$ cat src/rtl/ext_mem_sample_server_if.sv
// external_memory_if: sample-rate client <-> memory responder handshake.
// The client presents one optional write and one read per sample tick.
// The responder returns the read word on readdata and holds it until the next tick.
interface external_memory_if #(
  parameter int unsigned DWIDTH = 16,
  parameter int unsigned AWIDTH = 16
);
  logic              write_enable;
  logic [AWIDTH-1:0] write_address;
  logic [DWIDTH-1:0] writedata;
  logic [AWIDTH-1:0] read_address;
  logic [DWIDTH-1:0] readdata;

  modport responder (
    input  write_enable,
    input  write_address,
    input  writedata,
    input  read_address,
    output readdata
  );

  modport client (
    output write_enable,
    output write_address,
    output writedata,
    output read_address,
    input  readdata
  );
endinterface

$ cat src/rtl/ext_mem_sample_server.sv
// ext_mem_sample_server: per sample tick, issues one optional write followed by one
// read on a pipelined Avalon-MM style word port, and returns the read word to the client.
// Optional saturating overrun/timeout counters are built when EXT_MEM_SERVER_STATS_EN
// is defined; otherwise overrun_cnt_o/timeout_cnt_o are tied to zero.
module ext_mem_sample_server #(
  parameter int unsigned           DWIDTH     = 16,
  parameter int unsigned           AWIDTH     = 16,
  parameter int unsigned           MEM_AWIDTH = 24,
  parameter logic [MEM_AWIDTH-1:0] BASE_ADDR  = '0,
  parameter int unsigned           RD_TIMEOUT = 1023
) (
  input  logic                  clk_i,
  input  logic                  srst_i,
  input  logic                  sample_tick_i,
  external_memory_if.responder  mem_if,
  output logic [MEM_AWIDTH-1:0] avm_address,
  output logic                  avm_write,
  output logic [DWIDTH-1:0]     avm_writedata,
  output logic                  avm_read,
  input  logic                  avm_waitrequest,
  input  logic [DWIDTH-1:0]     avm_readdata,
  input  logic                  avm_readdatavalid,
  output logic                  busy_o,
  output logic                  overrun_o,
  output logic                  timeout_o,
  output logic [15:0]           overrun_cnt_o,
  output logic [15:0]           timeout_cnt_o
);

  localparam logic [1:0] S_IDLE    = 2'd0;
  localparam logic [1:0] S_WR      = 2'd1;
  localparam logic [1:0] S_RD_REQ  = 2'd2;
  localparam logic [1:0] S_RD_WAIT = 2'd3;

  // Timer counts RD_WAIT cycles 0 .. RD_TIMEOUT-1; the last one without valid abandons.
  localparam int unsigned    TW       = (RD_TIMEOUT > 1) ? $clog2(RD_TIMEOUT) : 1;
  localparam logic [TW-1:0]  TMR_LAST = TW'(RD_TIMEOUT - 1);

  logic [1:0]            state_q, state_d;
  logic [MEM_AWIDTH-1:0] avm_address_q, avm_address_d;
  logic [DWIDTH-1:0]     avm_writedata_q, avm_writedata_d;
  logic                  avm_write_q, avm_write_d;
  logic                  avm_read_q, avm_read_d;
  logic [AWIDTH-1:0]     rd_addr_q, rd_addr_d;
  logic [DWIDTH-1:0]     readdata_q, readdata_d;
  logic [TW-1:0]         timer_q, timer_d;
  logic                  overrun_q, overrun_d;
  logic                  timeout_q, timeout_d;
  // Outstanding abandoned reads whose late readdatavalid must still be swallowed.
  logic [7:0]            drop_q, drop_d;
  logic                  drop_inc_s;
  logic                  stale_s;

  // Next-state, request and read-return logic
  always_comb begin
    state_d         = state_q;
    avm_address_d   = avm_address_q;
    avm_writedata_d = avm_writedata_q;
    rd_addr_d       = rd_addr_q;
    readdata_d      = readdata_q;
    timer_d         = timer_q;
    timeout_d       = 1'b0;
    drop_inc_s      = 1'b0;
    stale_s         = avm_readdatavalid && (drop_q != 8'd0);
    overrun_d       = sample_tick_i && (state_q != S_IDLE);
    case (state_q)
      S_IDLE: begin
        if (sample_tick_i) begin
          rd_addr_d = mem_if.read_address;
          if (mem_if.write_enable) begin
            state_d         = S_WR;
            avm_address_d   = BASE_ADDR + MEM_AWIDTH'(mem_if.write_address);
            avm_writedata_d = mem_if.writedata;
          end else begin
            state_d       = S_RD_REQ;
            avm_address_d = BASE_ADDR + MEM_AWIDTH'(mem_if.read_address);
          end
        end else begin
          state_d = S_IDLE;
        end
      end
      S_WR: begin
        if (!avm_waitrequest) begin
          state_d       = S_RD_REQ;
          avm_address_d = BASE_ADDR + MEM_AWIDTH'(rd_addr_q);
        end else begin
          state_d = S_WR;
        end
      end
      S_RD_REQ: begin
        if (!avm_waitrequest) begin
          state_d = S_RD_WAIT;
          timer_d = '0;
        end else begin
          state_d = S_RD_REQ;
        end
      end
      S_RD_WAIT: begin
        if (avm_readdatavalid && !stale_s) begin
          readdata_d = avm_readdata;
          state_d    = S_IDLE;
        end else if (timer_q == TMR_LAST) begin
          readdata_d = '0;
          timeout_d  = 1'b1;
          drop_inc_s = 1'b1;
          state_d    = S_IDLE;
        end else begin
          timer_d = timer_q + TW'(1);
        end
      end
      default: begin
        state_d = S_IDLE;
      end
    endcase

    // A stale valid and a fresh abandonment in the same cycle cancel out.
    if (drop_inc_s && !stale_s) begin
      if (drop_q != 8'hFF) begin
        drop_d = drop_q + 8'd1;
      end else begin
        drop_d = drop_q;
      end
    end else if (stale_s && !drop_inc_s) begin
      drop_d = drop_q - 8'd1;
    end else begin
      drop_d = drop_q;
    end

    avm_write_d = (state_d == S_WR);
    avm_read_d  = (state_d == S_RD_REQ);
  end

  // State and registered outputs, cleared by synchronous reset
  always_ff @(posedge clk_i) begin
    if (srst_i) begin
      state_q         <= S_IDLE;
      avm_address_q   <= '0;
      avm_writedata_q <= '0;
      avm_write_q     <= 1'b0;
      avm_read_q      <= 1'b0;
      rd_addr_q       <= '0;
      readdata_q      <= '0;
      timer_q         <= '0;
      overrun_q       <= 1'b0;
      timeout_q       <= 1'b0;
      drop_q          <= 8'd0;
    end else begin
      state_q         <= state_d;
      avm_address_q   <= avm_address_d;
      avm_writedata_q <= avm_writedata_d;
      avm_write_q     <= avm_write_d;
      avm_read_q      <= avm_read_d;
      rd_addr_q       <= rd_addr_d;
      readdata_q      <= readdata_d;
      timer_q         <= timer_d;
      overrun_q       <= overrun_d;
      timeout_q       <= timeout_d;
      drop_q          <= drop_d;
    end
  end

  assign avm_address     = avm_address_q;
  assign avm_writedata   = avm_writedata_q;
  assign avm_write       = avm_write_q;
  assign avm_read        = avm_read_q;
  assign mem_if.readdata = readdata_q;
  assign busy_o          = (state_q != S_IDLE);
  assign overrun_o       = overrun_q;
  assign timeout_o       = timeout_q;

`ifdef EXT_MEM_SERVER_STATS_EN
  logic [15:0] ovr_cnt_q;
  logic [15:0] tmo_cnt_q;

  // Saturating event counters, advanced together with their pulse, cleared only by reset
  always_ff @(posedge clk_i) begin
    if (srst_i) begin
      ovr_cnt_q <= 16'd0;
      tmo_cnt_q <= 16'd0;
    end else begin
      if (overrun_d && (ovr_cnt_q != 16'hFFFF)) begin
        ovr_cnt_q <= ovr_cnt_q + 16'd1;
      end
      if (timeout_d && (tmo_cnt_q != 16'hFFFF)) begin
        tmo_cnt_q <= tmo_cnt_q + 16'd1;
      end
    end
  end

  assign overrun_cnt_o = ovr_cnt_q;
  assign timeout_cnt_o = tmo_cnt_q;
`else
  assign overrun_cnt_o = 16'd0;
  assign timeout_cnt_o = 16'd0;
`endif

endmodule

$ cat src/flat_wrapper.sv
// flat-port wrapper written by rule: the top's interface ports become plain ports
module ext_mem_sample_server_flat 
#(
  parameter int unsigned           DWIDTH     = 16,
  parameter int unsigned           AWIDTH     = 16,
  parameter int unsigned           MEM_AWIDTH = 24,
  parameter logic [MEM_AWIDTH-1:0] BASE_ADDR  = '0,
  parameter int unsigned           RD_TIMEOUT = 1023
)
  (clk_i, srst_i, sample_tick_i, avm_address, avm_write, avm_writedata, avm_read, avm_waitrequest, avm_readdata, avm_readdatavalid, busy_o, overrun_o, timeout_o, overrun_cnt_o, timeout_cnt_o, mem_if_write_enable, mem_if_write_address, mem_if_writedata, mem_if_read_address, mem_if_readdata);
  external_memory_if #(.DWIDTH(DWIDTH), .AWIDTH(AWIDTH)) mem_if_i ();
  input  logic clk_i;
  input  logic srst_i;
  input  logic sample_tick_i;
  output logic [MEM_AWIDTH-1:0] avm_address;
  output logic avm_write;
  output logic [DWIDTH-1:0] avm_writedata;
  output logic avm_read;
  input  logic avm_waitrequest;
  input  logic [DWIDTH-1:0] avm_readdata;
  input  logic avm_readdatavalid;
  output logic busy_o;
  output logic overrun_o;
  output logic timeout_o;
  output logic [15:0] overrun_cnt_o;
  output logic [15:0] timeout_cnt_o;
  input wire logic [$bits(mem_if_i.write_enable)-1:0] mem_if_write_enable;
  input wire logic [$bits(mem_if_i.write_address)-1:0] mem_if_write_address;
  input wire logic [$bits(mem_if_i.writedata)-1:0] mem_if_writedata;
  input wire logic [$bits(mem_if_i.read_address)-1:0] mem_if_read_address;
  output wire logic [$bits(mem_if_i.readdata)-1:0] mem_if_readdata;
  assign mem_if_i.write_enable = mem_if_write_enable;
  assign mem_if_i.write_address = mem_if_write_address;
  assign mem_if_i.writedata = mem_if_writedata;
  assign mem_if_i.read_address = mem_if_read_address;
  assign mem_if_readdata = mem_if_i.readdata;
  ext_mem_sample_server #(.DWIDTH(DWIDTH), .AWIDTH(AWIDTH), .MEM_AWIDTH(MEM_AWIDTH), .BASE_ADDR(BASE_ADDR), .RD_TIMEOUT(RD_TIMEOUT)) u_core (.clk_i(clk_i), .srst_i(srst_i), .sample_tick_i(sample_tick_i), .mem_if(mem_if_i), .avm_address(avm_address), .avm_write(avm_write), .avm_writedata(avm_writedata), .avm_read(avm_read), .avm_waitrequest(avm_waitrequest), .avm_readdata(avm_readdata), .avm_readdatavalid(avm_readdatavalid), .busy_o(busy_o), .overrun_o(overrun_o), .timeout_o(timeout_o), .overrun_cnt_o(overrun_cnt_o), .timeout_cnt_o(timeout_cnt_o));
endmodule
$ cat config.mk
export PLATFORM = ihp-sg13g2
export DESIGN_NAME = ext_mem_sample_server_flat
export DESIGN_NICKNAME = d
export VERILOG_FILES = /design/src/rtl/ext_mem_sample_server_if.sv /design/src/rtl/ext_mem_sample_server.sv /design/src/flat_wrapper.sv
export SDC_FILE = /design/constraint.sdc
export NUM_CORES = 1
export LEC_CHECK = 0
export BUFFER_PORTS_ARGS = -buffer_cell sg13g2_buf_2
export CAP_MARGIN = 10
export CORE_MARGIN = 30
export CORE_UTILIZATION = 48
export CTS_CLUSTER_DIAMETER = 120
export DETAILED_ROUTE_END_ITERATION = 6
export PLACE_DENSITY = 0.79
export REMOVE_ABC_BUFFERS = 1
export SLEW_MARGIN = 40
export SYNTH_ARGS = -nofsm -noshare
export SYNTH_HDL_FRONTEND = slang
export SYNTH_SLANG_ARGS = --single-unit
$ cat constraint.sdc
create_clock -name clk_i -period 1.1 [get_ports clk_i]
set_input_delay 0.22 -clock clk_i [delete_from_list [all_inputs] [get_ports clk_i]]
set_output_delay 0.22 -clock clk_i [all_outputs]
set_load 0.01 [all_outputs]
==> results of run 1 <==
sequential cells by signal, summed over array words and instances, names as in the netlist:
name	cells
u_core.avm_writedata	16
u_core.avm_write	1
u_core.avm_address	16
u_core.avm_read	1
u_core.mem_if.readdata	16
u_core.rd_addr_q	16
u_core.drop_q	8
u_core.overrun_o	1
u_core.timer_q	10
u_core.state_q	2
u_core.timeout_o	1
synth_stat cells (3+ instances only):
library cell and n:
sg13g2_nand2_1 122, sg13g2_a21oi_1 107, sg13g2_dfrbpq_1 88, sg13g2_buf_1 71
sg13g2_nor2_1 32, sg13g2_nand3_1 27, sg13g2_nor2b_1 25, sg13g2_o21ai_1 18
sg13g2_inv_1 13, sg13g2_nand4_1 10, sg13g2_nor3_1 9, sg13g2_buf_4 8
sg13g2_and2_1 7, sg13g2_buf_2 7, sg13g2_a22oi_1 5, sg13g2_buf_8 5
sg13g2_mux2_1 5, sg13g2_nand2b_1 4, sg13g2_a21o_1 3, sg13g2_and3_1 3
sg13g2_nor4_1 3
placed cells by master (no fill, tap or decap):
| master | instances |
|---|---|
| sg13g2_and4_2 | 1 |
| sg13g2_tielo | 40 |
| sg13g2_nand2_2 | 18 |
| sg13g2_nor2_2 | 4 |
| sg13g2_inv_2 | 2 |
| sg13g2_nand3_1 | 27 |
| sg13g2_and2_1 | 7 |
| sg13g2_mux2_1 | 5 |
| sg13g2_buf_4 | 7 |
| sg13g2_dfrbpq_2 | 5 |
| sg13g2_a21o_1 | 3 |
| sg13g2_buf_1 | 82 |
| sg13g2_nand3b_1 | 2 |
| sg13g2_nand2_1 | 105 |
| sg13g2_nor4_2 | 2 |
| sg13g2_xnor2_1 | 2 |
| sg13g2_o21ai_1 | 18 |
| sg13g2_a221oi_1 | 2 |
| sg13g2_tiehi | 88 |
| sg13g2_xor2_1 | 1 |
| sg13g2_nand2b_1 | 4 |
| sg13g2_or2_1 | 1 |
| sg13g2_nor2b_1 | 24 |
| sg13g2_buf_2 | 150 |
| sg13g2_nand4_1 | 10 |
| sg13g2_dfrbpq_1 | 83 |
| sg13g2_buf_8 | 30 |
| sg13g2_a21oi_2 | 18 |
| sg13g2_or2_2 | 1 |
| sg13g2_inv_1 | 20 |
| sg13g2_or3_1 | 2 |
| sg13g2_nor2b_2 | 1 |
| sg13g2_a21oi_1 | 89 |
| sg13g2_and3_1 | 3 |
| sg13g2_a22oi_1 | 5 |
| sg13g2_or4_1 | 2 |
| sg13g2_nor3_1 | 7 |
| sg13g2_nor3_2 | 2 |
| sg13g2_nor4_1 | 3 |
| sg13g2_nor2_1 | 30 |
stage by stage:
step / instances / instance area [µm²]
final: 906 / 11900
after detailed placement: 867 / 11000
after CTS: 905 / 11800
after global routing: 906 / 11900
after global placement: 866 / 11000
after floorplan: 629 / 8850
routing by layer:
metal | GRT usage, % | part of all wire (%) | up-vias
Metal4 | 0.0343 | 3.4 | 0
Metal1 | - | - | 2506
Metal3 | 12.3 | 44 | 139
Metal5 | 0 | 0 | -
Metal2 | 19.2 | 53 | 2140
cell families after synthesis:
logic type	synth area share (%)
simple gates	24.5
compound gates	14.4
buf+inv	10.2
flops	49.3
mux	1.04
xor+xnor	0.498
other cells	0.166
tightest hold or removal path: cells and delay by family:
family          cells  cell delay (ps)
compound gates      1               40
buf+inv             1               60
simple gates        1               30
worst paths after layout:
path | from | endpoint | cells past startpoint
hold / removal | avm_readdata[9] | u_core.mem_if.readdata[9] | 3
setup / recovery | u_core.timer_q[2] | u_core.drop_q[4] | 6
setup reg to reg | u_core.timer_q[2] | u_core.drop_q[4] | 6
hold reg to reg | u_core.avm_address[15] | u_core.avm_address[15] | 2
where the power goes:
part / switching (mW) / total [mW] / internal (mW)
clock network: 0.835 / 1.95 / 1.12
registers: 0.104 / 4.80 / 4.69
logic: 0.910 / 1.73 / 0.824
cell type report:
| cell class | instances | area [µm²] | share of cell area [%] |
|---|---|---|---|
| sequential | 88 | 4320 | 36.4 |
| multi-input combinational | 399 | 3720 | 31.4 |
| timing repair buffer | 252 | 2370 | 20.0 |
| tie | 128 | 929 | 7.84 |
| clock buffer | 17 | 392 | 3.31 |
| inverter | 14 | 79.8 | 0.673 |
| clock inverter | 8 | 43.5 | 0.367 |
what timing repair did:
item,CTS,global route
gates resized for setup,52,22
gates cloned,0,0
setup buffers,13,3
endpoints found under the setup margin,74,74
pin swaps,34,25
==> summary.md, run 1 <==
| Metric | Value |
|---|---|
| Result of the run | `complete, but fails checks` |
| Failing checks | `fanout limit, setup timing` |
| Max-slew headroom at the worst pin | `90.1%` |
| Weighted congestion reported at the end of routability-driven placement | `0.595` |
| Category of the most critical setup path | `reg2reg` |
| Mean instance size in the synthesized netlist | `14.7 µm²` |
| Clock latency at the later pin of the worst-skew pair | `340 ps` |
| DIE WIDTH | `195 µm` |
| Final standard cell utilization of the core | `66.7%` |
| Worst path setup slack after routing | `-127 ps` |
| LEAKAGE | `436 nW` |
| Max-slew violation count | `0` |
| Count of standard-cell rows | `35` |
| Pin count of the biggest net entering global routing | `17` |
| CORE AREA | `17800 µm²` |
| Total power after layout | `8.48 mW` |
| CP max stage delay | `210 ps` |
| Port Buffers | `122` |
| Syn. warnings | `1` |
| DR DRC count | `0` |
| CTS Root Cell | `sg13g2_buf_4` |
| Average wire per cell in the routed design | `24.8 µm` |
| Number of synthesized register bits | `88` |
| Critical path arrival | `1440 ps` |
| Post-layout min period | `1230 ps` |
| Wl on Metal2 | `11.8 mm` |
| RSZ-0062 raised after global routing | `yes` |
| Slew @ Worst Pin | `247 ps` |
| Max Clock Freq | `815 MHz` |
| Die height | `195 µm` |
| Maximum vdd drop | `0.0139 V` |
| Global-route wire length before repair | `33.7 mm` |
| CP bufs+invs | `1` |
| Post-synthesis sequential area ratio | `49.3%` |
| Vias per inst | `5.28` |
| Most used flip-flop cell after synthesis | `sg13g2_dfrbpq_1` |
| TritonCTS clock tree | `done` |
| Netlist area before placement | `8750 µm²` |
| Clk sinks | `88` |
| Count of vias placed by the detailed router | `4785` |
| Distinct cells, synth | `35` |
| Total GRT Usage | `7.70%` |
| IO Pins | `163` |
| Vias in the first global route | `4869` |
| Worst-case setup slack after placement | `-142 ps` |
| Starting density of the core | `49.2%` |
| Hold Slack | `51.5 ps` |
| Layout fillers | `908` |
| Initial antenna violation count | `0` |
| Endpoint required time on the critical path | `1310 ps` |
| Die Footprint | `38000 µm²` |
| Worst path cell trace | `nand3_1 > nor4_2 > nand4_1 > buf_2 > a22oi_1 > mux2_1` |
| Setup slack on the worst flop-to-flop path | `-130 ps` |
| Routed length on Metal3 | `9.90 mm` |
| Critical-path maximum fanout | `7` |
| Antenna diode count | `0` |
| Synth area leader | `sg13g2_dfrbpq_1` |
| Fraction of layout instances using a drive strength above 1 | `26.6%` |
| H-tree lvl count | `4` |
| Antenna viol nets, final | `0` |
| Post-synthesis instance total | `594` |
| Tightest Hold Check Type | `in2reg` |
| Power density normalized to cell area | `716 nW/µm²` |
| Max clock buf depth | `2` |
| Number of DRC markers after the initial detailed-route iteration | `257` |
| Amount of wire on Metal4 after detailed routing | `773 µm` |
| Routed wire length | `22.5 mm` |
| Setup crit end kind | `register` |
| Detailed placement HPWL | `18.3 mm` |
| Number of buffers created by CTS | `17` |
| CTS clk-pin slew, worst paths | `40 ps` |
| Number of buffers inserted by hold repair at cts | `0` |
| Final net count | `970` |
| Area share of the largest cell type after synthesis | `49.3%` |
| Sum Neg Setup Slack | `-2750 ps` |
| Type of origin of the critical path | `register` |
| Drt pass-1 iters | `4` |
| Layout Area Growth over Synthesis | `35.5%` |
| GRT Residual Overflow | `0` |
| Pins over their fanout limit | `1` |
| Count of max-cap constraint violations | `0` |
| Kind of cell adding the most delay to the critical path | `simple AND/OR/NAND/NOR gates` |
| Count of final hold-check violations | `0` |
| Setup clock skew after layout | `6.98 ps` |
| Number of setup violations in the final report | `33` |
| Well-Tap Cells | `0` |
| Fraction of the cycle the final worst path needs | `112%` |
| Cell at the slowest stage of the critical path | `sg13g2_nor4_2` |
| Most area-consuming cells after synthesis | `sg13g2_dfrbpq_1 (49%), sg13g2_a21oi_1 (11%), sg13g2_nand2_1 (10%)` |
Note: power is estimated with default switching activity, not from simulation.
==> run 2, diff against run 1 <==
--- a/config.mk
+++ b/config.mk
@@ -11,7 +11,8 @@
 export CORE_UTILIZATION = 48
 export CTS_CLUSTER_DIAMETER = 120
 export DETAILED_ROUTE_END_ITERATION = 6
-export PLACE_DENSITY = 0.79
+export MAX_ROUTING_LAYER = Metal4
+export PLACE_DENSITY = 0.82
 export REMOVE_ABC_BUFFERS = 1
 export SLEW_MARGIN = 40
 export SYNTH_ARGS = -nofsm -noshare
==> summary.md, run 2 (same netlist as run 1, synthesis figures left out) <==
| Metric | Value |
|---|---|
| Part of the power in registers | `56.2% (-0.3 points)` |
| Worst path setup slack after routing | `-142 ps (-15.7 ps)` |
| Total GRT Usage | `10.6% (+2.9 points)` |
| Clk sinks | `88 (unchanged)` |
| Final standard cell utilization of the core | `67.5% (+0.81 points)` |
| LEAKAGE | `440 nW (+0.89%)` |
| Most frequent cells in the layout | `sg13g2_buf_2 (148), sg13g2_nand2_1 (104), sg13g2_a21oi_1 (90)` |
| Hold-critical path depth | `3 (unchanged)` |
| FF-to-FF End | `u_core.timer_q[3]` |
| Net Sw Power | `1.87 mW (+0.89%)` |
| Pins over their fanout limit | `1 (unchanged)` |
| Tightest Hold Check Type | `in2reg` |
| Average wire per cell in the routed design | `25.9 µm (+4.4%)` |
| Category of the most critical setup path | `reg2reg` |
| Result of the run | `complete, but fails checks` |
| Endpoint required time on the critical path | `1300 ps (about the same)` |
| Final net count | `976 (+0.62%)` |
| Number of DRC markers after the initial detailed-route iteration | `279 (+8.6%)` |
| CTS Root Cell | `sg13g2_buf_4` |
| DR DRC count | `0 (unchanged)` |
| RSZ-0062 raised after global routing | `yes` |
| Maximum vdd drop | `0.0223 V (+60%)` |
| Setup slack on the worst flop-to-flop path | `-140 ps (-20 ps)` |
| Count of max-cap constraint violations | `0 (unchanged)` |
| Depth of the worst register-to-register path | `8 (+2)` |
| FF+latch area | `4320 µm² (unchanged)` |
| Post-layout min period | `1240 ps (+15.7 ps)` |
| Failing checks | `fanout limit, setup timing` |
| Sum Neg Setup Slack | `-2880 ps (-129 ps)` |
| Well-Tap Cells | `0 (unchanged)` |
| Max-slew violation count | `0 (unchanged)` |
| Critical path arrival | `1450 ps (about the same)` |
| Die Footprint | `38000 µm² (unchanged)` |
| Fraction of layout instances using a drive strength above 1 | `27.0% (+0.37 points)` |
| Drt pass-1 iters | `4 (unchanged)` |
| Routed wire length | `23.7 mm (+5.1%)` |
| Share of total power consumed by net switching | `21.9% (+0.14 points)` |
| Vias per inst | `5.44 (+3.1%)` |
| Setup clock skew after layout | `7.44 ps (+0.466 ps)` |
| Most common cell after layout, fill and taps aside | `sg13g2_buf_2` |
| Antenna viol nets, final | `0 (unchanged)` |
| Max clock buf depth | `2 (unchanged)` |
| Port Buffers | `122 (unchanged)` |
| Clk network pwr share | `23.0% (about the same)` |
| TritonCTS clock tree | `done` |
| Internal power component | `6.64 mW (about the same)` |
| GRT Residual Overflow | `0 (unchanged)` |
| DIE WIDTH | `195 µm (unchanged)` |
| Die height | `195 µm (unchanged)` |
| Reg-to-Reg Start | `u_core.drop_q[2]` |
| Count of final hold-check violations | `0 (unchanged)` |
| Layout Area Growth over Synthesis | `37.2%` |
| Count of standard-cell rows | `35 (unchanged)` |
| Count of vias placed by the detailed router | `4965 (+3.8%)` |
| Setup crit end kind | `register` |
| Layout fillers | `861 (-5.2%)` |
| Global-route wire length before repair | `33.5 mm (-0.73%)` |
| Pin count of the biggest net entering global routing | `17 (unchanged)` |
| CORE AREA | `17800 µm² (unchanged)` |
| Portion of total power attributed to combinational logic | `20.7% (+0.3 points)` |
| Critical-path maximum fanout | `7 (unchanged)` |
| Max Clock Freq | `805 MHz (-1.3%)` |
| Power density normalized to cell area | `709 nW/µm² (-0.93%)` |
| Antenna diode count | `0 (unchanged)` |
| Worst-case setup slack after placement | `-122 ps (+19.7 ps)` |
| Starting density of the core | `49.2% (unchanged)` |
| CTS clk-pin slew, worst paths | `40 ps (about the same)` |
| Type of origin of the critical path | `register` |
| Weighted congestion reported at the end of routability-driven placement | `0.720 (+21%)` |
| H-tree lvl count | `4 (unchanged)` |
| Initial antenna violation count | `0 (unchanged)` |
| Crit. Startpoint | `u_core.drop_q[2]` |
| Detailed placement HPWL | `18.3 mm (about the same)` |
| Vias in the first global route | `4815 (-1.1%)` |
| Area of the multi-input gates | `3730 µm² (+0.44%)` |
| Hold path endpoint | `u_core.mem_if.readdata[8]` |
| Slew @ Worst Pin | `219 ps (-27.8 ps)` |
| Fraction of the cycle the final worst path needs | `113% (+1.4 points)` |
| Number of setup violations in the final report | `37 (+12%)` |
| Clock latency at the later pin of the worst-skew pair | `340 ps (about the same)` |
| IO Pins | `163 (unchanged)` |
| Number of buffers created by CTS | `17 (unchanged)` |
| Hold path startpoint | `avm_readdata[8]` |
| Max-slew headroom at the worst pin | `91.2% (+1.1 points)` |
## run 2: cell types whose count changed in the layout (fill, tap and decap cells not counted), sizes merged
cell | previous run | this run
buf | 269 | 275
## run 2: worst max path at each step
| stage | cells after the start | slack [ps] | endpoint |
|---|---|---|---|
| final | 8 | -140 | u_core.timer_q[3] |
| after global routing | 8 | -220 | u_core.timer_q[3] |
| after CTS | 8 | -90 | u_core.drop_q[3] |
| after detailed placement | 7 | -120 | u_core.timer_q[9] |
| after global placement | 7 | -80 | u_core.drop_q[3] |
| after floorplan | 6 | -560 | u_core.state_q[0] |
## run 2: stage by stage
step,std cells,cell area [µm²],power [mW],hold WS (ps)
2_1_floorplan,629,8850,5.58,272
3_3_place_gp,860,10900,6.23,283
3_5_place_dp,861,10900,6.29,288
4_1_cts,899,11600,8.37,35.8
5_1_grt,912,12000,8.84,17.2
6_report,912,12000,8.51,53.7
## run 2: power groups by stage
stage	combinational (mW)	sequential [mW]	clock, mW
after floorplan	0.721	4.86	0
after global placement	1.41	4.81	0
after detailed placement	1.46	4.82	0
after CTS	1.60	4.78	2.00
after global routing	1.92	4.80	2.12
final	1.76	4.78	1.96
## run 2: area by class of cell
type                       instances  area share (%)
clock inverter                     8           0.363
inverter                          14           0.665
sequential                        88            36.0
clock buffer                      17            3.27
tie                              128            7.74
timing repair buffer             258            20.8
multi-input combinational        399            31.1
## run 2: what timing repair did
action,CTS,global route
pin swaps,35,37
resized for setup,30,54
endpoints found under the setup margin,64,75
setup buffers,13,13
hold buffers,0,0
## run 2: routing by layer
layer   global-route usage, %  up-vias  wire (µm)
Metal1                      -     2517          -
Metal5                      -        -          0
Metal4                  0.331        0       1130
Metal3                   11.8      173       9860
Metal2                   19.3     2275      12700
## run 2: critical path: stages, from the launching register on
cell,delay [ps]
sg13g2_dfrbpq_2,190
sg13g2_nor4_2,200
sg13g2_buf_2,140
sg13g2_buf_1,70
sg13g2_and3_1,130
sg13g2_a221oi_1,90
sg13g2_buf_4,120
sg13g2_a21o_1,110
sg13g2_a21oi_1,60
